Note: the PDK is modified. The flow below ran on ASAP7 with modified .lib files, in which the cells' delays, pin capacitances and power were randomly rescaled. The results are therefore not those of the original ASAP7. The other PDK files (.lef, .gds, wire RC) are unchanged.

$ cat config.mk
export PLATFORM = asap7
export DESIGN_NAME = ipsxe_floating_point_sqrt_arb_v1_0
export DESIGN_NICKNAME = d
export VERILOG_FILES = /design/src/rtl/ipsxe_floating_point_sqrt_arb_v1_0_pkg.sv /design/src/rtl/ipsxe_floating_point_sqrt_arb_v1_0_rr.sv /design/src/rtl/ipsxe_floating_point_sqrt_arb_v1_0.sv
export SDC_FILE = /design/constraint.sdc
export NUM_CORES = 1
export LEC_CHECK = 0
export ABC_AREA = 1
export ABC_CLOCK_PERIOD_IN_PS = 820
export BC_NLDM_LIB_FILES = /design/modified/asap7sc7p5t_AO_RVT_FF_nldm_211120.lib /design/modified/asap7sc7p5t_INVBUF_RVT_FF_nldm_220122.lib /design/modified/asap7sc7p5t_OA_RVT_FF_nldm_211120.lib /design/modified/asap7sc7p5t_SIMPLE_RVT_FF_nldm_211120.lib /design/modified/asap7sc7p5t_SEQ_RVT_FF_nldm_220123.lib
export BUFFER_PORTS_ARGS = -buffer_cell BUFx2_ASAP7_75t_R
export CORE_MARGIN = 1.2
export CORE_UTILIZATION = 45
export CORNER = BC
export DETAILED_ROUTE_END_ITERATION = 8
export GPL_ROUTABILITY_DRIVEN = 0
export GPL_TIMING_DRIVEN = 0
export PLACE_DENSITY_LB_ADDON = 0.2
export RECOVER_POWER = 50
export SLEW_MARGIN = 40
export SYNTH_ARGS = -nofsm -noshare
export SYNTH_HDL_FRONTEND = slang
export SYNTH_SLANG_ARGS = --single-unit
$ cat constraint.sdc
# times in ps, capacitances in fF
create_clock -name i_clk -period 820 [get_ports i_clk]
set_input_delay 123 -clock i_clk [delete_from_list [all_inputs] [get_ports i_clk]]
set_output_delay 123 -clock i_clk [all_outputs]
set_load 1 [all_outputs]
$ cat src/rtl/ipsxe_floating_point_sqrt_arb_v1_0_pkg.sv
// Shared helpers for the sqrt arbiter: ceiling log2 and the default tag width.
package ipsxe_floating_point_sqrt_arb_v1_0_pkg;

  // Ceiling log2, never below 1, so a 2-entry index still gets a bit.
  function automatic int unsigned clog2(input int unsigned value);
    int unsigned r;
    r = 0;
    while ((64'(1) << r) < 64'(value)) r++;
    return (r == 0) ? 1 : r;
  endfunction

  localparam int unsigned DEF_NUM_REQ = 4;
  localparam int unsigned DEF_TAG_W   = clog2(DEF_NUM_REQ);

endpackage

$ cat src/rtl/ipsxe_floating_point_sqrt_arb_v1_0_rr.sv
// Round-robin picker: first requester above last_grant, wrapping, one-hot out.
module ipsxe_floating_point_rr_arb_v1_0
  import ipsxe_floating_point_sqrt_arb_v1_0_pkg::*;
#(
  parameter int unsigned NUM_REQ = DEF_NUM_REQ
) (
  input  logic [NUM_REQ-1:0]        req,
  input  logic [clog2(NUM_REQ)-1:0] last_grant,
  input  logic                      en,
  output logic [NUM_REQ-1:0]        grant_c
);

  localparam int unsigned TAG_W = clog2(NUM_REQ);

  always_comb begin
    int unsigned idx;
    logic        found;
    grant_c = '0;
    found   = 1'b0;
    idx     = 0;
    for (int unsigned i = 1; i <= NUM_REQ; i++) begin
      idx = (32'(last_grant) + i) % NUM_REQ;
      if (en && !found && req[idx[TAG_W-1:0]]) begin
        grant_c[idx[TAG_W-1:0]] = 1'b1;
        found                   = 1'b1;
      end
    end
  end

endmodule

$ cat src/rtl/ipsxe_floating_point_sqrt_arb_v1_0.sv
// Shares one pipelined sqrt mantissa core among NUM_REQ requesters; results
// return in issue order through a credit-protected show-ahead FIFO.
module ipsxe_floating_point_sqrt_arb_v1_0
  import ipsxe_floating_point_sqrt_arb_v1_0_pkg::*;
#(
  parameter int unsigned NUM_REQ       = DEF_NUM_REQ,
  parameter int unsigned BINARY_SIZE   = 48,
  parameter int unsigned MANTISSA_SIZE = 23,
  parameter int unsigned CORE_LATENCY  = 3,
  parameter int unsigned RSP_DEPTH     = 5
) (
  input  logic                             i_clk,
  input  logic                             i_rst,
  input  logic                             i_aclken,
  input  logic [NUM_REQ-1:0]               i_req_valid,
  input  logic [NUM_REQ*BINARY_SIZE-1:0]   i_req_man,
  output logic [NUM_REQ-1:0]               o_req_ready,
  output logic [BINARY_SIZE-1:0]           o_core_man,
  input  logic [MANTISSA_SIZE-1:0]         i_core_sqrt_man,
  output logic                             o_rsp_valid,
  input  logic                             i_rsp_ready,
  output logic [clog2(NUM_REQ)-1:0]        o_rsp_tag,
  output logic [MANTISSA_SIZE-1:0]         o_rsp_man,
  output logic                             o_busy
);

  localparam int unsigned TAG_W = clog2(NUM_REQ);
  localparam int unsigned PTR_W = clog2(RSP_DEPTH);
  localparam int unsigned CNT_W = clog2(RSP_DEPTH + 1);

  generate
    if (RSP_DEPTH < CORE_LATENCY + 2) begin : g_depth_chk
      $error("RSP_DEPTH must be at least CORE_LATENCY+2");
    end
  endgenerate

  logic [CNT_W-1:0]         credit;
  logic [TAG_W-1:0]         last_grant;
  logic [TAG_W-1:0]         gnt_tag;
  logic [NUM_REQ-1:0]       grant_c;
  logic                     issue_ok;
  logic                     issue;
  logic                     pop;
  logic                     push;
  logic                     op_vld_q;
  logic [TAG_W-1:0]         op_tag_q;
  logic [CORE_LATENCY-1:0]  sr_vld;
  logic [TAG_W-1:0]         sr_tag [CORE_LATENCY];
  logic [TAG_W-1:0]         fifo_tag [RSP_DEPTH];
  logic [MANTISSA_SIZE-1:0] fifo_man [RSP_DEPTH];
  logic [PTR_W-1:0]         wr_ptr;
  logic [PTR_W-1:0]         rd_ptr;
  logic [CNT_W-1:0]         fifo_cnt;

  function automatic logic [PTR_W-1:0] next_ptr(input logic [PTR_W-1:0] p);
    return (p == PTR_W'(RSP_DEPTH - 1)) ? '0 : p + PTR_W'(1);
  endfunction

  // A slot freed by this cycle's pop may be reused by this cycle's issue.
  assign pop      = o_rsp_valid & i_rsp_ready & i_aclken;
  assign issue_ok = (credit - CNT_W'(pop)) < CNT_W'(RSP_DEPTH);

  ipsxe_floating_point_rr_arb_v1_0 #(
    .NUM_REQ (NUM_REQ)
  ) u_rr (
    .req        (i_req_valid),
    .last_grant (last_grant),
    .en         (issue_ok & i_aclken & ~i_rst),
    .grant_c    (grant_c)
  );

  assign o_req_ready = grant_c;
  assign issue       = |(grant_c & i_req_valid);

  always_comb begin
    gnt_tag = '0;
    for (int unsigned k = 0; k < NUM_REQ; k++) begin
      if (grant_c[k]) gnt_tag = TAG_W'(k);
    end
  end

  assign push        = i_aclken & sr_vld[CORE_LATENCY-1];
  assign o_rsp_valid = (fifo_cnt != '0);
  assign o_rsp_tag   = o_rsp_valid ? fifo_tag[rd_ptr] : '0;
  assign o_rsp_man   = o_rsp_valid ? fifo_man[rd_ptr] : '0;
  assign o_busy      = (credit != '0);

  // Issue register plus tag/valid tracker aligned with the core's result.
  always_ff @(posedge i_clk) begin
    if (i_rst) begin
      o_core_man <= '0;
      last_grant <= TAG_W'(NUM_REQ - 1);
      op_vld_q   <= 1'b0;
      op_tag_q   <= '0;
      sr_vld     <= '0;
      for (int unsigned k = 0; k < CORE_LATENCY; k++) sr_tag[k] <= '0;
    end else if (i_aclken) begin
      op_vld_q <= issue;
      if (issue) begin
        o_core_man <= i_req_man[int'(gnt_tag)*BINARY_SIZE +: BINARY_SIZE];
        op_tag_q   <= gnt_tag;
        last_grant <= gnt_tag;
      end
      sr_vld[0] <= op_vld_q;
      sr_tag[0] <= op_tag_q;
      for (int unsigned k = 1; k < CORE_LATENCY; k++) begin
        sr_vld[k] <= sr_vld[k-1];
        sr_tag[k] <= sr_tag[k-1];
      end
    end
  end

  // Credit and FIFO bookkeeping.
  always_ff @(posedge i_clk) begin
    if (i_rst) begin
      credit   <= '0;
      fifo_cnt <= '0;
      wr_ptr   <= '0;
      rd_ptr   <= '0;
    end else if (i_aclken) begin
      case ({issue, pop})
        2'b10:   credit <= credit + CNT_W'(1);
        2'b01:   credit <= credit - CNT_W'(1);
        default: credit <= credit;
      endcase
      case ({push, pop})
        2'b10:   fifo_cnt <= fifo_cnt + CNT_W'(1);
        2'b01:   fifo_cnt <= fifo_cnt - CNT_W'(1);
        default: fifo_cnt <= fifo_cnt;
      endcase
      if (push) wr_ptr <= next_ptr(wr_ptr);
      if (pop)  rd_ptr <= next_ptr(rd_ptr);
    end
  end

  always_ff @(posedge i_clk) begin
    if (push) begin
      fifo_tag[wr_ptr] <= sr_tag[CORE_LATENCY-1];
      fifo_man[wr_ptr] <= i_core_sqrt_man;
    end
  end

endmodule

$ cat asap7_excerpts/config.mk
# From asap7/config.mk (excerpt)
# The design's config.mk overrides what is set with ?=.
export DONT_USE_CELLS          = *x1p*_ASAP7* *xp*_ASAP7*
export DONT_USE_CELLS          += SDF* ICG*
export MIN_ROUTING_LAYER       ?= M2
export MIN_CLK_ROUTING_LAYER   ?= M4
export MAX_ROUTING_LAYER       ?= M7
$ cat asap7_excerpts/tech.lef
# From asap7/lef/asap7_tech_1x_201209.lef (excerpt)
LAYER M1
  TYPE ROUTING ;
  DIRECTION VERTICAL ;
  PITCH 0.036 ;
  WIDTH 0.018 ;
END M1
LAYER M2
  TYPE ROUTING ;
  DIRECTION HORIZONTAL ;
  WIDTH 0.018 ;
  PITCH 0.045 0.036 ;
END M2
LAYER M3
  TYPE ROUTING ;
  DIRECTION VERTICAL ;
  PITCH 0.036 ;
  WIDTH 0.018 ;
END M3
LAYER M4
  TYPE ROUTING ;
  DIRECTION HORIZONTAL ;
  PITCH 0.048 ;
  WIDTH 0.024 ;
END M4
LAYER M5
  TYPE ROUTING ;
  DIRECTION VERTICAL ;
  PITCH 0.048 ;
  WIDTH 0.024 ;
END M5
LAYER M6
  TYPE ROUTING ;
  DIRECTION HORIZONTAL ;
  PITCH 0.064 ;
  WIDTH 0.032 ;
END M6
LAYER M7
  TYPE ROUTING ;
  DIRECTION VERTICAL ;
  PITCH 0.064 ;
  WIDTH 0.032 ;
  TYPE ROUTING ;
  DIRECTION VERTICAL ;
END M7
# From asap7/lef/asap7sc7p5t_28_R_1x_220121a.lef (excerpt)
SITE asap7sc7p5t
  CLASS CORE ;
  SIZE 0.054 BY 0.270 ;
END asap7sc7p5t
$ cat asap7_excerpts/setRC.tcl
# From asap7/setRC.tcl (excerpt)
# Resistance in kohm and capacitance in fF, per um of wire. Final timing uses extracted values instead.
set_layer_rc -layer M2 -resistance 4.62311E-02 -capacitance 1.84542E-01
set_layer_rc -layer M3 -resistance 3.63251E-02 -capacitance 1.53955E-01
set_layer_rc -layer M4 -resistance 2.03083E-02 -capacitance 1.89434E-01
set_layer_rc -layer M5 -resistance 1.93005E-02 -capacitance 1.71593E-01
set_layer_rc -layer M6 -resistance 1.18619E-02 -capacitance 1.76146E-01
set_layer_rc -layer M7 -resistance 1.25311E-02 -capacitance 1.47030E-01
set_wire_rc -signal -resistance 3.23151E-02 -capacitance 1.73323E-01
set_wire_rc -clock -resistance 5.13971E-02 -capacitance 1.44549E-01
$ cat asap7_excerpts/modified/cells.lib
/* Modified .lib (not the original ASAP7 values) */
/* An excerpt, not the whole library; the values are the modified ones that the flow read. Cells:
   for some kinds of gate, the type with the most instances after synthesis of the first run. Some
   cells of the worst setup path after synthesis of the first run are included. Delay tables are
   given for some arcs of that path, cut to the rows and columns near its slews and loads. Further
   tables are examples, with their first few index points only. All files have the units and
   conditions of the first. Everything else is left out. */
/* /design/modified/asap7sc7p5t_AO_RVT_FF_nldm_211120.lib (modified) */
library (asap7sc7p5t_AO_RVT_FF_nldm_211120) {
  delay_model : table_lookup;
  capacitive_load_unit (1,ff);
  leakage_power_unit : "1pW";
  time_unit : "1ps";
  voltage_unit : "1V";
  nom_voltage : 0.77;
  lu_table_template (delay_template_7x7_x1) {
    variable_1 : input_net_transition;
    variable_2 : total_output_net_capacitance;
  }
  cell (AO21x1_ASAP7_75t_R) {
    area : 0.08748;
    leakage_power () {
      value : 93.4972;
    }
    pin (Y) {
      direction : output;
      function : "(A1 * A2) + (B)";
      max_capacitance : 46.08;
      timing () {
        related_pin : "A1";
        timing_sense : positive_unate;
        timing_type : combinational;
        cell_rise (delay_template_7x7_x1) {
          index_1 ("5, 10, 20");
          index_2 ("0.72, 1.44, 2.88");
          values ( \
            "15.751, 18.6568, 23.8614", \
            "16.8726, 19.783, 24.9807", \
            "18.7295, 21.6932, 26.9462" \
          );
        }
      }
    }
    pin (A1) {
      direction : input;
      capacitance : 0.719209;
      rise_capacitance : 0.719209;
      fall_capacitance : 0.709453;
    }
    pin (A2) {
      direction : input;
      capacitance : 0.735641;
      rise_capacitance : 0.735641;
      fall_capacitance : 0.735441;
    }
    pin (B) {
      direction : input;
      capacitance : 0.735977;
      rise_capacitance : 0.727109;
      fall_capacitance : 0.735977;
    }
  }
}
/* /design/modified/asap7sc7p5t_INVBUF_RVT_FF_nldm_220122.lib (modified) */
library (asap7sc7p5t_INVBUF_RVT_FF_nldm_211120) {
  lu_table_template (delay_template_7x7_x1) {
    variable_1 : input_net_transition;
    variable_2 : total_output_net_capacitance;
  }
  cell (BUFx2_ASAP7_75t_R) {
    area : 0.0729;
    leakage_power () {
      value : 73.9318;
    }
    pin (Y) {
      direction : output;
      function : "A";
      max_capacitance : 92.16;
      timing () {
        related_pin : "A";
        timing_sense : positive_unate;
        timing_type : combinational;
        cell_rise (delay_template_7x7_x1) {
          index_1 ("10, 20, 40, 80");
          index_2 ("2.88, 5.76, 11.52, 23.04");
          values ( \
            "14.8469, 18.4991, 25.4042, 38.9774", \
            "17.2662, 20.9091, 27.8133, 41.396", \
            "20.6338, 24.2887, 31.2588, 44.8475", \
            "25.0103, 28.7507, 35.6692, 49.3405" \
          );
        }
      }
    }
    pin (A) {
      direction : input;
      capacitance : 0.588583;
      rise_capacitance : 0.588583;
      fall_capacitance : 0.58824;
    }
  }
  cell (INVx1_ASAP7_75t_R) {
    area : 0.04374;
    leakage_power () {
      value : 50.5551;
    }
    pin (Y) {
      direction : output;
      function : "!A";
      max_capacitance : 46.08;
      timing () {
        related_pin : "A";
        timing_sense : negative_unate;
        timing_type : combinational;
        cell_fall (delay_template_7x7_x1) {
          index_1 ("10, 20, 40");
          index_2 ("0.72, 1.44, 2.88");
          values ( \
            "5.91043, 7.93671, 11.3697", \
            "7.4414, 10.1602, 14.3589", \
            "9.35102, 13.0167, 18.6943" \
          );
        }
      }
    }
    pin (A) {
      direction : input;
      capacitance : 0.622182;
      rise_capacitance : 0.622147;
      fall_capacitance : 0.622182;
    }
  }
}
/* /design/modified/asap7sc7p5t_OA_RVT_FF_nldm_211120.lib (modified) */
library (asap7sc7p5t_OA_RVT_FF_nldm_211120) {
  lu_table_template (delay_template_7x7_x1) {
    variable_1 : input_net_transition;
    variable_2 : total_output_net_capacitance;
  }
  power_lut_template (power_template_7x7_x1) {
    variable_1 : input_transition_time;
    variable_2 : total_output_net_capacitance;
  }
  cell (OA21x2_ASAP7_75t_R) {
    area : 0.10206;
    leakage_power () {
      value : 124.313;
    }
    pin (Y) {
      direction : output;
      function : "(A1 * B) + (A2 * B)";
      max_capacitance : 92.16;
      internal_power () {
        related_pin : "B";
        when : "(!A1 * A2)";
        rise_power (power_template_7x7_x1) {
          index_1 ("5, 10");
          index_2 ("1.44, 2.88");
          values ( \
            "0.187935, 0.196632", \
            "0.182828, 0.190948" \
          );
        }
      }
    }
    pin (A1) {
      direction : input;
      capacitance : 0.636908;
      rise_capacitance : 0.628424;
      fall_capacitance : 0.636908;
    }
    pin (A2) {
      direction : input;
      capacitance : 0.667945;
      rise_capacitance : 0.667945;
      fall_capacitance : 0.667874;
    }
    pin (B) {
      direction : input;
      capacitance : 0.655411;
      rise_capacitance : 0.655411;
      fall_capacitance : 0.64813;
    }
  }
  cell (OAI21x1_ASAP7_75t_R) {
    area : 0.11664;
    pin (Y) {
      direction : output;
      function : "(!A1 * !A2) + (!B)";
      max_capacitance : 46.08;
      timing () {
        related_pin : "A2";
        timing_sense : negative_unate;
        timing_type : combinational;
        cell_fall (delay_template_7x7_x1) {
          index_1 ("10, 20, 40");
          index_2 ("0.72, 1.44, 2.88");
          values ( \
            "6.4063, 7.84682, 10.5093", \
            "7.61266, 9.24032, 12.1632", \
            "9.25324, 11.2639, 14.7226" \
          );
        }
      }
    }
    pin (A1) {
      direction : input;
      capacitance : 1.27639;
      rise_capacitance : 1.27639;
      fall_capacitance : 1.26167;
    }
    pin (A2) {
      direction : input;
      capacitance : 1.11129;
      rise_capacitance : 1.10994;
      fall_capacitance : 1.11129;
    }
    pin (B) {
      direction : input;
      capacitance : 1.42026;
      rise_capacitance : 1.41962;
      fall_capacitance : 1.42026;
    }
  }
}
/* /design/modified/asap7sc7p5t_SIMPLE_RVT_FF_nldm_211120.lib (modified) */
library (asap7sc7p5t_SIMPLE_RVT_FF_nldm_250407) {
  lu_table_template (delay_template_7x7) {
    variable_1 : input_net_transition;
    variable_2 : total_output_net_capacitance;
  }
  power_lut_template (power_template_7x7) {
    variable_1 : input_transition_time;
    variable_2 : total_output_net_capacitance;
  }
  cell (AND2x2_ASAP7_75t_R) {
    area : 0.08748;
    pin (Y) {
      direction : output;
      function : "(A * B)";
      max_capacitance : 92.16;
      timing () {
        related_pin : "A";
        timing_sense : positive_unate;
        timing_type : combinational;
        cell_rise (delay_template_7x7) {
          index_1 ("5, 10");
          index_2 ("1.44, 2.88");
          values ( \
            "13.1938, 15.453", \
            "14.0745, 16.3315" \
          );
        }
      }
    }
    pin (A) {
      direction : input;
      capacitance : 0.571182;
      rise_capacitance : 0.571182;
      fall_capacitance : 0.559778;
    }
    pin (B) {
      direction : input;
      capacitance : 0.582781;
      rise_capacitance : 0.5819;
      fall_capacitance : 0.582781;
    }
  }
  cell (AND3x1_ASAP7_75t_R) {
    area : 0.08748;
    cell_leakage_power : 104.461;
    leakage_power () {
      value : 104.461;
    }
    pin (Y) {
      direction : output;
      function : "(A * B * C)";
      max_capacitance : 46.08;
    }
    pin (A) {
      direction : input;
      capacitance : 0.659855;
      rise_capacitance : 0.658946;
      fall_capacitance : 0.659855;
    }
    pin (B) {
      direction : input;
      capacitance : 0.618571;
      rise_capacitance : 0.618571;
      fall_capacitance : 0.607289;
    }
    pin (C) {
      direction : input;
      capacitance : 0.651871;
      rise_capacitance : 0.651871;
      fall_capacitance : 0.639813;
    }
  }
  cell (NAND2x1_ASAP7_75t_R) {
    area : 0.08748;
    cell_leakage_power : 65.7205;
    leakage_power () {
      value : 65.7205;
    }
    pin (Y) {
      direction : output;
      function : "(!A) + (!B)";
      max_capacitance : 46.08;
      internal_power () {
        related_pin : "B";
        rise_power (power_template_7x7) {
          index_1 ("5, 10, 20");
          index_2 ("0.72, 1.44, 2.88");
          values ( \
            "0.33669, 0.368111, 0.39686", \
            "0.307081, 0.334342, 0.36605", \
            "0.296613, 0.312922, 0.334801" \
          );
        }
      }
    }
    pin (A) {
      direction : input;
      capacitance : 0.906343;
      rise_capacitance : 0.906343;
      fall_capacitance : 0.87806;
    }
    pin (B) {
      direction : input;
      capacitance : 0.907662;
      rise_capacitance : 0.90631;
      fall_capacitance : 0.907662;
    }
  }
  cell (NAND2x2_ASAP7_75t_R) {
    area : 0.1458;
    pin (Y) {
      direction : output;
      function : "(!A) + (!B)";
      max_capacitance : 92.16;
      timing () {
        related_pin : "B";
        timing_sense : negative_unate;
        timing_type : combinational;
        cell_rise (delay_template_7x7) {
          index_1 ("20, 40, 80");
          index_2 ("1.44, 2.88, 5.76");
          values ( \
            "11.3907, 14.5206, 19.5082", \
            "15.0872, 19.1554, 25.7021", \
            "20.6153, 25.9821, 34.578" \
          );
        }
      }
    }
    pin (A) {
      direction : input;
      capacitance : 1.76324;
      rise_capacitance : 1.76324;
      fall_capacitance : 1.7104;
    }
    pin (B) {
      direction : input;
      capacitance : 1.86628;
      rise_capacitance : 1.86308;
      fall_capacitance : 1.86628;
    }
  }
  cell (NOR2x1_ASAP7_75t_R) {
    area : 0.08748;
    cell_leakage_power : 51.8364;
    leakage_power () {
      value : 51.8364;
    }
    pin (Y) {
      direction : output;
      function : "(!A * !B)";
      max_capacitance : 46.08;
      timing () {
        related_pin : "A";
        timing_sense : negative_unate;
        timing_type : combinational;
        cell_rise (delay_template_7x7) {
          index_1 ("5, 10");
          index_2 ("5.76, 11.52, 23.04");
          values ( \
            "16.1214, 28.0478, 51.8705", \
            "17.2039, 29.1484, 52.9823" \
          );
        }
      }
    }
    pin (A) {
      direction : input;
      capacitance : 1.34001;
      rise_capacitance : 1.29488;
      fall_capacitance : 1.34001;
    }
    pin (B) {
      direction : input;
      capacitance : 1.35815;
      rise_capacitance : 1.35815;
      fall_capacitance : 1.35574;
    }
  }
}
/* /design/modified/asap7sc7p5t_SEQ_RVT_FF_nldm_220123.lib (modified) */
library (asap7sc7p5t_SEQ_RVT_FF_nldm_220123) {
  lu_table_template (delay_template_7x7) {
    variable_1 : input_net_transition;
    variable_2 : total_output_net_capacitance;
  }
  power_lut_template (passive_power_template_7x1) {
    variable_1 : input_transition_time;
  }
  cell (DFFHQNx1_ASAP7_75t_R) {
    area : 0.2916;
    leakage_power () {
      value : 183.852;
    }
    pin (QN) {
      direction : output;
      function : "IQN";
      max_capacitance : 46.08;
      timing () {
        related_pin : "CLK";
        timing_sense : non_unate;
        timing_type : rising_edge;
        cell_rise (delay_template_7x7) {
          index_1 ("5, 10, 20");
          index_2 ("0.72, 1.44, 2.88");
          values ( \
            "29.3668, 32.265, 37.0036", \
            "30.7352, 33.5988, 38.3428", \
            "32.9658, 35.8657, 40.6035" \
          );
        }
      }
    }
    pin (CLK) {
      direction : input;
      capacitance : 0.469809;
      rise_capacitance : 0.465704;
      fall_capacitance : 0.469809;
      internal_power () {
        when : "(!D * !QN)";
        fall_power (passive_power_template_7x1) {
          index_1 ("5, 10, 20");
          values ( \
            "0.839429, 0.832653, 0.826622" \
          );
        }
      }
    }
    pin (D) {
      direction : input;
      capacitance : 0.559215;
      rise_capacitance : 0.559215;
      fall_capacitance : 0.55733;
    }
    ff (IQN,IQNN) {
      clocked_on : "CLK";
      next_state : "!D";
    }
  }
}
The following results are with the modified .lib, not the original.
---- Yosys cells after proc, flatten, opt, wreduce, memory -nomap -nowiden ----
Memories as Yosys holds them, arrays and structs flattened. A register that Yosys moved wholly into a read port is not among the register bits.
Index checks and enable logic that the tools add are counted.
W data, S select, Z words.
word-level totals
  word-level logic and storage cells ...... 123
  bits in writable memories ............... 131
  flip-flop bits (word level) ............. 68
  bits of input ports ..................... 223
  memories ................................ 3
operators by class
  order comparisons ....................... 9
  equality and inequality tests ........... 6
  multipliers ............................. 1
  muxes and demuxes ....................... 46
  add/sub/neg operators ................... 11
  bitwise operators ....................... 13
  shift operators ......................... 1
  reduce and logical (&&, ||, !) cells .... 24
memories
  memory    depth  bits a word  read ports  clocked after Yosys merged registers in  write ports  RTL line                                  RTL
  fifo_man  5      23           1           1                                        1            ipsxe_floating_point_sqrt_arb_v1_0.sv:50  logic [MANTISSA_SIZE-1:0] fifo_man [RSP_DEPTH];
  fifo_tag  5      2            1           1                                        1            ipsxe_floating_point_sqrt_arb_v1_0.sv:49  logic [TAG_W-1:0] fifo_tag [RSP_DEPTH];
  sr_tag    3      2            3           0                                        3            ipsxe_floating_point_sqrt_arb_v1_0.sv:48  logic [TAG_W-1:0] sr_tag [CORE_LATENCY];
operator list
  operator               number
  $shiftx A192 B9 Y48    1
  $mux W23               1
  $mux W1                19
  $mux W3                6
  $mux W4                4
  $add A3 B1 Y3 const B  4
  $lt A2 B3 Y1 const B   4
  $mux W2                6
  $or A4 B4 Y4           3
  $pmux W3 S2            2
  $logic_and A1 B1 Y1    11
  $reduce_and A2 Y1      5
  $bmux W1 S2            4
  $demux W1 S2           4
  $ge A2 B1 Y1 const B   4
  $eq A3 B3 Y1 const B   2
  $reduce_bool A3 Y1     2
  $sub A3 B1 Y3 const B  2
  $and A1 B1 Y1          5
  $add A2 B1 Y2 const B  2
  $add A2 B2 Y2 const B  2
  $and A4 B4 Y4          1
  $eq A2 B1 Y1 const B   2
  $eq A2 B2 Y1 const B   2
  8 further kinds        13

---- Longest topological paths before layout ----
Gate-level depths: netlist of the first run.
  depth in word-level cells ............... 26
  gate-level depth with buffers ........... 18

---- By module ----
From an unflattened synthesis of the first run, not the netlist that was laid out.
second synthesis, totals
  cell total of the unflattened synthesis .. 1,528
  area total of the unflattened synthesis .. 174.508 um2
by module, submodules not included
  module                              area each (um2)  cells each  times used
  ipsxe_floating_point_sqrt_arb_v1_0  166.912          1,460       1
  ipsxe_floating_point_rr_arb_v1_0    7.596            68          1

---- Least setup slack after synthesis of the first run ----
OpenSTA, ideal clock, no wires.
  path type ............................... input port to output port
  start point ............................. input port i_aclken
  end point ............................... output port o_req_ready[1]
  arrival time ............................ 296.1 ps
  slack ................................... 400.9 ps
  stages .................................. 11
  cells stage by stage .................... AND2x2 -> INVx1 -> NOR2x1 -> OAI21x1 -> OAI21x1 -> NOR3x1 -> NAND2x2 -> NOR2x1 -> NOR3x2 -> BUFx2 -> INVx1
between the ends
  cells in the longest elaborated chain, start to end .. 19
  elaborated cells on any way between the ends .. 25
  classes of those cells .................. 1 x add/sub; 1 x order compare; 7 x mux; 6 x bitwise; 10 x reduce/logical
ends and longest elaborated chain
  what                              RTL line                                     RTL
  start: declaration                ipsxe_floating_point_sqrt_arb_v1_0.sv:14     input logic i_aclken,
  $and A1 B1 Y1                     ipsxe_floating_point_sqrt_arb_v1_0.sv:60     assign pop = o_rsp_valid & i_rsp_ready & i_aclken;
  $sub A3 B1 Y3                     ipsxe_floating_point_sqrt_arb_v1_0.sv:61     assign issue_ok = (credit - CNT_W'(pop)) < CNT_W'(RSP_DEPTH);
  $lt A3 B3 Y1                      ipsxe_floating_point_sqrt_arb_v1_0.sv:61
  $and A1 B1 Y1 (*) (2 in a row)    ipsxe_floating_point_sqrt_arb_v1_0.sv:68     .en (issue_ok & i_aclken & ~i_rst),
  $logic_and A1 B1 Y1               ipsxe_floating_point_sqrt_arb_v1_0_rr.sv:23  if (en && !found && req[idx[TAG_W-1:0]]) begin
  $mux W1                           ipsxe_floating_point_sqrt_arb_v1_0_rr.sv:23
  $logic_not A1 Y1                  ipsxe_floating_point_sqrt_arb_v1_0_rr.sv:23
  $logic_and A1 B1 Y1 (2 in a row)  ipsxe_floating_point_sqrt_arb_v1_0_rr.sv:23
  $mux W1                           ipsxe_floating_point_sqrt_arb_v1_0_rr.sv:23
  $logic_not A1 Y1                  ipsxe_floating_point_sqrt_arb_v1_0_rr.sv:23
  $logic_and A1 B1 Y1 (2 in a row)  ipsxe_floating_point_sqrt_arb_v1_0_rr.sv:23
  $mux W1                           ipsxe_floating_point_sqrt_arb_v1_0_rr.sv:23
  $logic_not A1 Y1                  ipsxe_floating_point_sqrt_arb_v1_0_rr.sv:23
  $logic_and A1 B1 Y1 (2 in a row)  ipsxe_floating_point_sqrt_arb_v1_0_rr.sv:23
  $mux W4 (*)                       ipsxe_floating_point_sqrt_arb_v1_0_rr.sv:23
  end: declaration                  ipsxe_floating_point_sqrt_arb_v1_0.sv:17     output logic [NUM_REQ-1:0] o_req_ready,
Every way passes the cells marked *; elsewhere a longest branch is shown, timed or not.

---- Final worst setup path of the first run ----
Same ends and word-level chain as after synthesis.

---- Use of the excerpt's cells after synthesis of the first run ----
instances and area
  cell type                      number  total area (um2)
  OA21x2                         222     22.657
  NAND2x1                        218     19.071
  DFFHQNx1                       202     58.903
  INVx1                          189     8.267
  NOR2x1                         132     11.547
  AO21x1                         108     9.448
  OAI21x1                        84      9.798
  BUFx2                          79      5.759
  AND3x1                         54      4.724
  NAND2x2                        8       1.166
  AND2x2                         3       0.262
  types not in the excerpt (16)  105     15.163
  all cells                      1,404   166.766

---- Cell delays on the worst setup path before layout of the first run ----
OpenSTA, ideal clock, no wires.
launch
  path type ............................... input port to output port
  input arrival ........................... 123.0 ps
arcs
  cell type  pins     edge in and out  input transition (ps)  fanout  load capacitance (fF)  cell delay (ps)
  AND2x2     A to Y   rise to rise     0.0                    2       2.39                   13.8
  INVx1      A to Y   rise to fall     10.0                   1       1.34                   7.7
  NOR2x1     A to Y   fall to rise     9.2                    9       7.62                   20.9
  OAI21x1    A2 to Y  rise to fall     38.0                   1       1.11                   10.2
  OAI21x1    A2 to Y  fall to rise     12.7                   3       4.42                   17.3
  NOR3x1     A to Y   rise to fall     28.6                   2       3.73                   16.9
  NAND2x2    B to Y   fall to rise     23.0                   4       5.43                   19.9
  NOR2x1     B to Y   rise to fall     24.7                   1       3.49                   14.7
  NOR3x2     B to Y   fall to rise     20.0                   6       6.38                   15.2
  BUFx2      A to Y   rise to rise     21.9                   10      10.61                  27.1
  INVx1      A to Y   rise to fall     30.6                   1       1.00                   9.7
end of the path
  arrival time ............................ 296.1 ps
  required time ........................... 697.0 ps
  slack ................................... 400.9 ps

The following results are with the modified .lib, not the original.
==> results of run 1 <==
[stage by stage]
stage,worst slack (ps),cell area (um2),cells,hold WS (ps)
6_report,354,200,1885,30.8
5_1_grt,341,200,1885,31.7
4_1_cts,350,200,1885,30.9
3_5_place_dp,350,193,1844,30.7
3_3_place_gp,351,193,1844,30.4
2_1_floorplan,401,167,1404,29.7
[path summary, 6_finish.rpt]
kind | startpoint | endpoint | slack [ps] | cells past startpoint
hold / removal | op_vld_q | op_vld_q | 31 | 1
hold reg to reg | op_vld_q | op_vld_q | 31 | 1
setup / recovery | i_aclken | o_req_ready[1] | 354 | 13
setup reg to reg | fifo_cnt[0] | o_core_man[21] | 494 | 16
[final cells by class]
cell class              instances  area, um2  area share
clock buffers                  41       6.85      0.0343
flip-flops and latches        202       58.9       0.295
inverters                     192       8.44      0.0423
plain buffers                  98       7.48      0.0375
repair buffers                300       21.9       0.110
well taps                     140       4.08      0.0205
multi-input cells             912       91.9       0.461
[worst max-delay path: stages]
cell	delay [ps]
BUFx2_ASAP7_75t_R	14
AND2x2_ASAP7_75t_R	16
INVx1_ASAP7_75t_R	8
NOR2x1_ASAP7_75t_R	24
OAI21x1_ASAP7_75t_R	11
OAI21x1_ASAP7_75t_R	18
NOR3x1_ASAP7_75t_R	18
NAND2x2_ASAP7_75t_R	21
NOR2x1_ASAP7_75t_R	15
NOR3x2_ASAP7_75t_R	17
BUFx2_ASAP7_75t_R	29
INVx1_ASAP7_75t_R	9
BUFx2_ASAP7_75t_R	13
[state kept, by name, indices dropped and copies added, names as in the netlist, named ones only]
signal / flops
fifo_man: 115
wr_ptr: 3
fifo_cnt: 3
o_core_man: 48
fifo_tag: 10
rd_ptr: 3
last_grant: 2
credit: 3
op_vld_q: 1
sr_vld: 3
sr_tag: 6
op_tag_q: 2
[routing by layer]
layer	vias up	share of wire	global-route usage
M3	659	0.46	0.211
M2	6606	0.36	0.217
M5	0	0.049	0.0282
M7	-	0	0
M6	0	0	0
M4	167	0.13	0.0573
M1	5218	-	-
[cell usage in the layout (no fill, tap or decap), types with 2 or more instances in the layout]
cell type / instances
BUFx2_ASAP7_75t_R: 384
OA21x2_ASAP7_75t_R: 222
NAND2x1_ASAP7_75t_R: 219
DFFHQNx1_ASAP7_75t_R: 202
INVx1_ASAP7_75t_R: 189
NOR2x1_ASAP7_75t_R: 132
AO21x1_ASAP7_75t_R: 108
OAI21x1_ASAP7_75t_R: 84
AND3x1_ASAP7_75t_R: 54
BUFx8_ASAP7_75t_R: 26
AO221x1_ASAP7_75t_R: 25
OA31x2_ASAP7_75t_R: 19
BUFx3_ASAP7_75t_R: 18
AOI21x1_ASAP7_75t_R: 12
NAND2x2_ASAP7_75t_R: 7
NAND3x1_ASAP7_75t_R: 7
BUFx12_ASAP7_75t_R: 7
NOR3x1_ASAP7_75t_R: 4
AO22x1_ASAP7_75t_R: 4
INVx2_ASAP7_75t_R: 3
AND2x2_ASAP7_75t_R: 3
OA22x2_ASAP7_75t_R: 3
BUFx4_ASAP7_75t_R: 3
OAI22x1_ASAP7_75t_R: 2
OA211x2_ASAP7_75t_R: 2
AO32x1_ASAP7_75t_R: 2
[power breakdown]
group / internal (W) / switching (W) / total (W)
clock network: 0.000196 / 0.000128 / 0.000324
registers: 0.000561 / 0.0000376 / 0.000599
logic: 0.000331 / 0.000381 / 0.000712
[cell families (layout without fill, tap and decap cells)]
family / after synthesis / count (layout) / synth area share
AOI/OAI and AO/OA: 483 / 483 / 0.317
buffers and inverters: 290 / 631 / 0.0955
DFF: 202 / 202 / 0.353
and+or+nand+nor: 429 / 429 / 0.235
==> impl_summary.log, run 1 <==
[metrics] result of the run: finished, final reports clean
[metrics] Area growth, synth to finish: 19.6%
[metrics] max_slew headroom: 0.834
[metrics] Filler Cells Inserted: 2079
[metrics] fraction of layout instances using a drive strength above 1: 0.402
[metrics] net total in the final layout: 1952
[metrics] DRC marker count from the first detailed-route iteration: 183
[metrics] final-report max-slew violation count: 0
[metrics] height of the chip: 21.7 um
[metrics] proportion of register bits with asynchronous set or reset after synthesis: 0
[metrics] WL per Instance: 2.20 um
[metrics] post-route clock skew: 3.72 ps
[metrics] startpoint kind of the worst setup timing path: input pin
[metrics] end-of-flow core utilization: 0.551
[metrics] Worst Path Class, Setup: input pin to output port
[metrics] vias per cell: 6.71
[metrics] number of I/O pins: 302
[metrics] worst-case vdd ir drop: 1.74 mV
[metrics] M2 WL: 1.51 mm
[metrics] Clock Sink Count: 202
[metrics] critical path required time: 697 ps
[metrics] largest net degree at the start of global routing: 13
[metrics] number of CTS-inserted buffers: 23
[metrics] Synth Cell Area: 167 um2
[metrics] H-Tree Depth: 1
[metrics] final number of hold-violating endpoints: 0
[metrics] syn_area_per_cell: 0.119 um2
[metrics] overall global routing resource usage: 0.105
[metrics] post-CTS repair timing setup buffer count: 0
[metrics] Synth top area share: 0.353
[metrics] die area: 469 um2
[metrics] via count of the first global-routing pass: 12400
[metrics] routed wire length on M3: 1.91 mm
[metrics] number of unique standard cell types used by synthesis: 27
[metrics] transition time of the tightest slew-check pin: 53.0 ps
[metrics] Skew-Pair Late Insertion Delay: 61 ps
[metrics] most repeated cell in the gate-level netlist after synthesis: OA21x2_ASAP7_75t_R
[metrics] number of diodes: 0
[metrics] estimated wirelength of the detail-placed design: 3.32 mm
[metrics] Initial Util: 0.460
[metrics] setup repair after global routing missed its margin: false
[metrics] kind of capture point of the worst setup path: output port
[metrics] overall routed net length: 4.15 mm
[metrics] antenna violation net count after detailed routing: 0
[metrics] ratio of final minimum period to clock period: 0.569
[metrics] count of hold buffers inserted by post-cts repair: 0
[metrics] cell types occupying the most area after synthesis: DFFHQNx1_ASAP7_75t_R 35%, OA21x2_ASAP7_75t_R 14%, NAND2x1_ASAP7_75t_R 11%
[metrics] flip-flop and latch count after synthesis: 202
[metrics] routed vias: 12700
[metrics] Port Buf Inserts: 300
[metrics] syn nets: 1627
[metrics] # Max-Cap Violations: 0
[metrics] cell row count: 70
[metrics] crit path time final: 466 ps
[metrics] critical path peak fanout: 10
[metrics] Fmax: 2.14 GHz
[metrics] hold crit path type: flop to flop
[metrics] yosys synthesis warning count: 1
[metrics] cells after synthesis: 1404
[metrics] commonest cells in the synthesized netlist: 222 x OA21x2_ASAP7_75t_R, 218 x NAND2x1_ASAP7_75t_R, 202 x DFFHQNx1_ASAP7_75t_R, 189 x INVx1_ASAP7_75t_R, 132 x NOR2x1_ASAP7_75t_R
[metrics] Setup violations, final: 0
[metrics] remaining design rule violation count: 0
[metrics] dominant synthesized flop cell: DFFHQNx1_ASAP7_75t_R
[metrics] global-route wire length before repair: 6.31 mm
[metrics] clock tree from TritonCTS: built
[metrics] M4 layer wire length in the routed design: 526 um
[metrics] Seq/Total Area, Yosys: 0.353
[metrics] core area: 362 um2
[metrics] Pwr per Cell Area: 8190 nW/um2
[metrics] die extent in x: 21.7 um
[metrics] total power of the final layout: 0.00163 W
[metrics] post-cts repair resize count: 0
[metrics] library cell occupying the most area in the post-synthesis netlist: DFFHQNx1_ASAP7_75t_R
[metrics] leakage power summed over all cells: 141 nW
[metrics] Clock Path Buffers: 3
[metrics] Fin Setup TNS: 0 ps
[metrics] Pre-antenna DRT Iters: 5
[metrics] post-CTS clock slew at the launch and capture registers of the worst setup and hold paths: 10 ps
[metrics] grt total ovfl: 0
[metrics] Clock Root Buffer: BUFx4_ASAP7_75t_R
[metrics] arrival time at the worst endpoint: 343 ps
Note: power is estimated with default switching activity, not from simulation.
==> run 2: changes to the inputs <==
Settings changed: ABC_CLOCK_PERIOD_IN_PS 820 to 380.
Clock period 820 ps to 380 ps, I/O delays scaled along.
The following results are with the modified .lib, not the original.
==> impl_summary.log, run 2 (same netlist as run 1, synthesis figures left out) <==
[metrics] Clock Root Buffer: BUFx4_ASAP7_75t_R
[metrics] result of the run: finished, final reports clean
[metrics] routed vias: 12600
[metrics] hold crit path type: input pin to flop
[metrics] ratio of final minimum period to clock period: 0.951
[metrics] core area: 362 um2
[metrics] overall routed net length: 4.15 mm
[metrics] number of I/O pins: 302
[metrics] endpoint of the most critical register-to-register path: o_core_man[30]
[metrics] vias per cell: 6.71
[metrics] cell area after placement: 193 um2
[metrics] slack of the worst reg-to-reg path: 44 ps
[metrics] largest reg by FF count: fifo_man
[metrics] area of all placed cells without fillers: 199 um2
[metrics] kind of capture point of the worst setup path: output port
[metrics] height of the chip: 21.7 um
[metrics] number of diodes: 0
[metrics] Pre-antenna DRT Iters: 5
[metrics] most used cells in the layout excluding fill and tap cells: 383 x BUFx2_ASAP7_75t_R, 222 x OA21x2_ASAP7_75t_R, 219 x NAND2x1_ASAP7_75t_R
[metrics] remaining design rule violation count: 0
[metrics] CP Cell Sequence: BUFx3 -> AND2x4 -> NAND2x1 -> NAND2x2 -> NOR2x1 -> OAI21x1 -> NOR3x1 -> NAND2x2 -> NOR2x1 -> NOR3x2 -> INVx1 -> BUFx2
[metrics] count of hold buffers inserted by post-cts repair: 0
[metrics] cell row count: 70
[metrics] count of placed standard cells including taps: 1844
[metrics] # Max-Cap Violations: 0
[metrics] post-cts repair resize count: 0
[metrics] CP max stage cell: DFFHQNx1_ASAP7_75t_R
[metrics] number of cells in the finished layout apart from fillers: 1884
[metrics] Port Buf Inserts: 300
[metrics] Setup violations, final: 0
[metrics] max reg flops: 115
[metrics] Worst Path Class, Setup: flop to output port
[metrics] Area growth, synth to finish: 19.6%
[metrics] Clock Path Buffers: 3
[metrics] number of CTS-inserted buffers: 23
[metrics] worst-case vdd ir drop: 3.77 mV
[metrics] total power of the final layout: 0.00353 W
[metrics] clock tree from TritonCTS: built
[metrics] H-Tree Depth: 1
[metrics] Pwr per Cell Area: 17700 nW/um2
[metrics] top flop regs: fifo_man: 115 flops, o_core_man: 48 flops, fifo_tag: 10 flops
[metrics] final number of hold-violating endpoints: 0
[metrics] Hold Slack: 13.6 ps
[metrics] leakage power summed over all cells: 141 nW
[metrics] DRC marker count from the first detailed-route iteration: 180
[metrics] WL per Instance: 2.20 um
[metrics] origin of the worst min-delay path: i_core_sqrt_man[9]
[metrics] post-CTS repair timing setup buffer count: 0
[metrics] grt total ovfl: 0
[metrics] worst-case hold path end point: fifo_man[3][9]
[metrics] setup repair after global routing missed its margin: false
[metrics] most common cell after layout, fill and taps aside: BUFx2_ASAP7_75t_R
[metrics] global-route wire length before repair: 6.31 mm
[metrics] overall global routing resource usage: 0.105
[metrics] Clock Sink Count: 202
[metrics] die extent in x: 21.7 um
[metrics] post-route clock skew: 3.98 ps
[metrics] antenna violation net count after detailed routing: 0
[metrics] Skew-Pair Late Insertion Delay: 62 ps
[metrics] via count of the first global-routing pass: 12400
[metrics] critical path peak fanout: 15
[metrics] net total in the final layout: 1951
[metrics] crit path time final: 361 ps
[metrics] transition time of the tightest slew-check pin: 61.9 ps
[metrics] startpoint kind of the worst setup timing path: flop
[metrics] Fmax: 2.77 GHz
[metrics] max_slew headroom: 0.806
[metrics] Fin Setup TNS: 0 ps
[metrics] estimated wirelength of the detail-placed design: 3.32 mm
[metrics] largest net degree at the start of global routing: 13
[metrics] Initial Util: 0.460
[metrics] sum of buffers and inverters on the critical path: 3
[metrics] fraction of layout instances using a drive strength above 1: 0.401
[metrics] post-CTS clock slew at the launch and capture registers of the worst setup and hold paths: 13 ps
[metrics] longest individual stage delay on the worst path: 31 ps
[metrics] worst hold path cell count: 2
[metrics] die area: 469 um2
[metrics] final-report max-slew violation count: 0
[metrics] critical path required time: 323 ps
[metrics] Largest delay share family, worst path: simple AND/OR/NAND/NOR gates
[metrics] number of cells on the worst reg-to-reg path: 16
[metrics] launch point of the worst reg-to-reg path: last_grant[0]
[metrics] arrival time at the worst endpoint: 304 ps
==> run 2: cell type report <==
type | instances | area (um2)
Fill cell | 2078 | 163
Multi-Input combinational cell | 912 | 91.9
Timing Repair Buffer | 300 | 21.9
Inverter | 192 | 8.44
Clock buffer | 41 | 6.85
Sequential cell | 202 | 58.9
Tap cell | 140 | 4.08
Buffer | 97 | 7.41
==> run 2: worst max-delay path by stage <==
| stage | cells past startpoint | slack, ps | endpoint | from |
|---|---|---|---|---|
| after floorplan | 15 | 79 | o_core_man[20] | i_aclken |
| after global placement | 16 | 29 | o_core_man[31] | i_aclken |
| after detailed placement | 16 | 26 | o_core_man[31] | i_aclken |
| after CTS | 14 | 3 | o_req_ready[1] | last_grant[0] |
| after global routing | 13 | 0.4 | o_req_ready[1] | last_grant[0] |
| final | 12 | 19 | o_req_ready[1] | fifo_cnt[0] |
==> run 2: where the power goes <==
| group | switching [W] | total, W | internal, W |
|---|---|---|---|
| sequential | 0.0000812 | 0.00129 | 0.00121 |
| combinational | 0.000823 | 0.00154 | 0.000713 |
| clock | 0.000277 | 0.000701 | 0.000423 |
==> run 2: layer usage <==
layer	vias up	wire length, um	global-route usage
M1	5216	-	-
M2	6601	1500	0.217
M3	654	1910	0.211
M4	171	530	0.0573
M5	0	203	0.0282
M6	0	0	0
M7	-	0	0
==> run 2: stage by stage <==
stage	worst slack [ps]	utilization
2_1_floorplan	78.8	-
3_3_place_gp	29.2	0.532
3_5_place_dp	25.8	0.532
4_1_cts	3.07	0.551
5_1_grt	0.416	0.550
6_report	18.7	0.550
==> run 3: changes to the inputs <==
Settings changed: REMOVE_ABC_BUFFERS set to 1.
The following results are with the modified .lib, not the original.
==> impl_summary.log, run 3 (same netlist as run 1, synthesis figures left out) <==
[metrics] global-route wire length before repair: 5.95 mm
[metrics] net total in the final layout: 1892
[metrics] max reg flops: 115
[metrics] Skew-Pair Late Insertion Delay: 63 ps
[metrics] crit path time final: 369 ps
[metrics] clock tree from TritonCTS: built
[metrics] Fmax: 2.71 GHz
[metrics] Worst Path Class, Setup: flop to flop
[metrics] largest reg by FF count: fifo_man
[metrics] H-Tree Depth: 1
[metrics] post-CTS clock slew at the launch and capture registers of the worst setup and hold paths: 11 ps
[metrics] startpoint kind of the worst setup timing path: flop
[metrics] routed vias: 12400
[metrics] hold crit path type: input pin to flop
[metrics] transition time of the tightest slew-check pin: 336 ps
[metrics] overall global routing resource usage: 0.0977
[metrics] Clock Sink Count: 202
[metrics] die area: 469 um2
[metrics] failing checks: max-capacitance violations, max-slew violations
[metrics] final number of hold-violating endpoints: 0
[metrics] DRC marker count from the first detailed-route iteration: 200
[metrics] number of CTS-inserted buffers: 24
[metrics] Pre-antenna DRT Iters: 4
[metrics] result of the run: complete, but fails checks
[metrics] max_slew headroom: -0.0501
[metrics] leakage power summed over all cells: 142 nW
[metrics] Clock Path Buffers: 3
[metrics] post-route clock skew: 3.99 ps
[metrics] min setup slack post-route: 10.9 ps
[metrics] worst-case vdd ir drop: 4.17 mV
[metrics] number of diodes: 0
[metrics] total power of the final layout: 0.00354 W
[metrics] register area: 59.0 um2
[metrics] # Max-Cap Violations: 3
[metrics] Clock Root Buffer: BUFx4_ASAP7_75t_R
[metrics] cell row count: 70
[metrics] Initial Util: 0.460
[metrics] most used cells in the layout excluding fill and tap cells: 313 x BUFx2_ASAP7_75t_R, 222 x OA21x2_ASAP7_75t_R, 219 x NAND2x1_ASAP7_75t_R
[metrics] CP max stage cell: DFFHQNx2_ASAP7_75t_R
[metrics] largest net degree at the start of global routing: 78
[metrics] longest individual stage delay on the worst path: 45 ps
[metrics] ratio of final minimum period to clock period: 0.971
[metrics] Filler Cells Inserted: 1996
[metrics] CP Cell Sequence: AND2x6 -> NAND2x2 -> NAND2x2 -> NOR2x1 -> OAI21x1 -> NOR3x1 -> NAND2x2 -> NOR2x1 -> NOR3x2 -> AND2x6 -> BUFx16f -> NAND2x1 -> AND3x1 -> NOR2x1 -> AOI21x1
[metrics] Area growth, synth to finish: 18.8%
[metrics] critical path required time: 431 ps
[metrics] WL per Instance: 2.13 um
[metrics] grt total ovfl: 0
[metrics] most common cell after layout, fill and taps aside: BUFx2_ASAP7_75t_R
[metrics] vias per cell: 6.81
[metrics] Setup violations, final: 0
[metrics] fraction of layout instances using a drive strength above 1: 0.386
[metrics] number of I/O pins: 302
[metrics] critical path peak fanout: 57
[metrics] Hold Slack: 10.8 ps
[metrics] via count of the first global-routing pass: 11900
[metrics] setup repair after global routing missed its margin: false
[metrics] Pwr per Cell Area: 17900 nW/um2
[metrics] Multi-input gate area: 92.3 um2
[metrics] core area: 362 um2
[metrics] count of hold buffers inserted by post-cts repair: 0
[metrics] final-report max-slew violation count: 51
[metrics] arrival time at the worst endpoint: 420 ps
[metrics] die extent in x: 21.7 um
[metrics] antenna violation net count after detailed routing: 0
[metrics] estimated wirelength of the detail-placed design: 2.55 mm
[metrics] minimum setup slack after placement: -193 ps
[metrics] top flop regs: fifo_man: 115 flops, o_core_man: 48 flops, fifo_tag: 10 flops
[metrics] remaining design rule violation count: 0
[metrics] end-of-flow core utilization: 0.547
[metrics] height of the chip: 21.7 um
[metrics] Port Buf Inserts: 301
[metrics] overall routed net length: 3.88 mm
[metrics] kind of capture point of the worst setup path: flop
-- run 3: cell count changes in the layout (fill, tap and decap cells not counted), sizes merged --
cell and change:
NOR3 +1, BUF -63, INV +3, NAND2 +1
-- run 3: cell type report --
| class | instances | share of cell area |
|---|---|---|
| repair inverters | 2 | 0.00118 |
| clock inverters | 1 | 0.000515 |
| repair buffers | 333 | 0.138 |
| flip-flops and latches | 202 | 0.298 |
| clock buffers | 42 | 0.0322 |
| well taps | 140 | 0.0206 |
| inverters | 192 | 0.0437 |
| multi-input cells | 914 | 0.466 |
-- run 3: timing repair --
| item | 4_1_cts | 5_1_grt |
|---|---|---|
| setup buffers | 13 | 3 |
| gates resized for setup | 20 | 3 |
| pin swaps | 5 | 0 |
| endpoints found under the setup margin | 85 | 40 |
| cloned | 4 | 0 |
-- run 3: power breakdown --
part           internal (W)  switching, W
registers           0.00121      0.000102
logic              0.000755      0.000808
clock network      0.000385      0.000277
total               0.00235       0.00119
-- run 3: routing by layer --
layer  track usage  up-vias  wire length, um
M4          0.0581      190              540
M3           0.182      682             1690
M7               0        -                0
M6               0        0                0
M2           0.211     6461             1440
M5          0.0301        0              209
M1               -     5102                -
-- run 3: worst paths after layout --
check / to / from / cells after the start / slack [ps]
min reg2reg: sr_tag[0][2] / sr_tag[0][0] / 1 / 31
max reg2reg: o_core_man[37] / fifo_cnt[0] / 15 / 11
max: o_core_man[37] / fifo_cnt[0] / 15 / 11
min: fifo_man[4][21] / i_core_sqrt_man[21] / 2 / 11
-- run 3: worst max-delay path: cells and delay by family (launching register included) --
family                 cells  cell delay (ps)
AND/OR/NAND/NOR           12              217
buffers and inverters      1               21
flip-flops                 1               45
AO/OA/AOI/OAI              2               26
-- run 3: metrics by stage --
| step | cells | instance area [um2] | setup TNS, ps |
|---|---|---|---|
| after floorplan | 1306 | 159 | -7839 |
| after global placement | 1747 | 185 | -15734 |
| after detailed placement | 1758 | 188 | -8673 |
| after global routing | 1826 | 198 | 0 |
| after CTS | 1818 | 197 | 0 |
| final | 1826 | 198 | 0 |
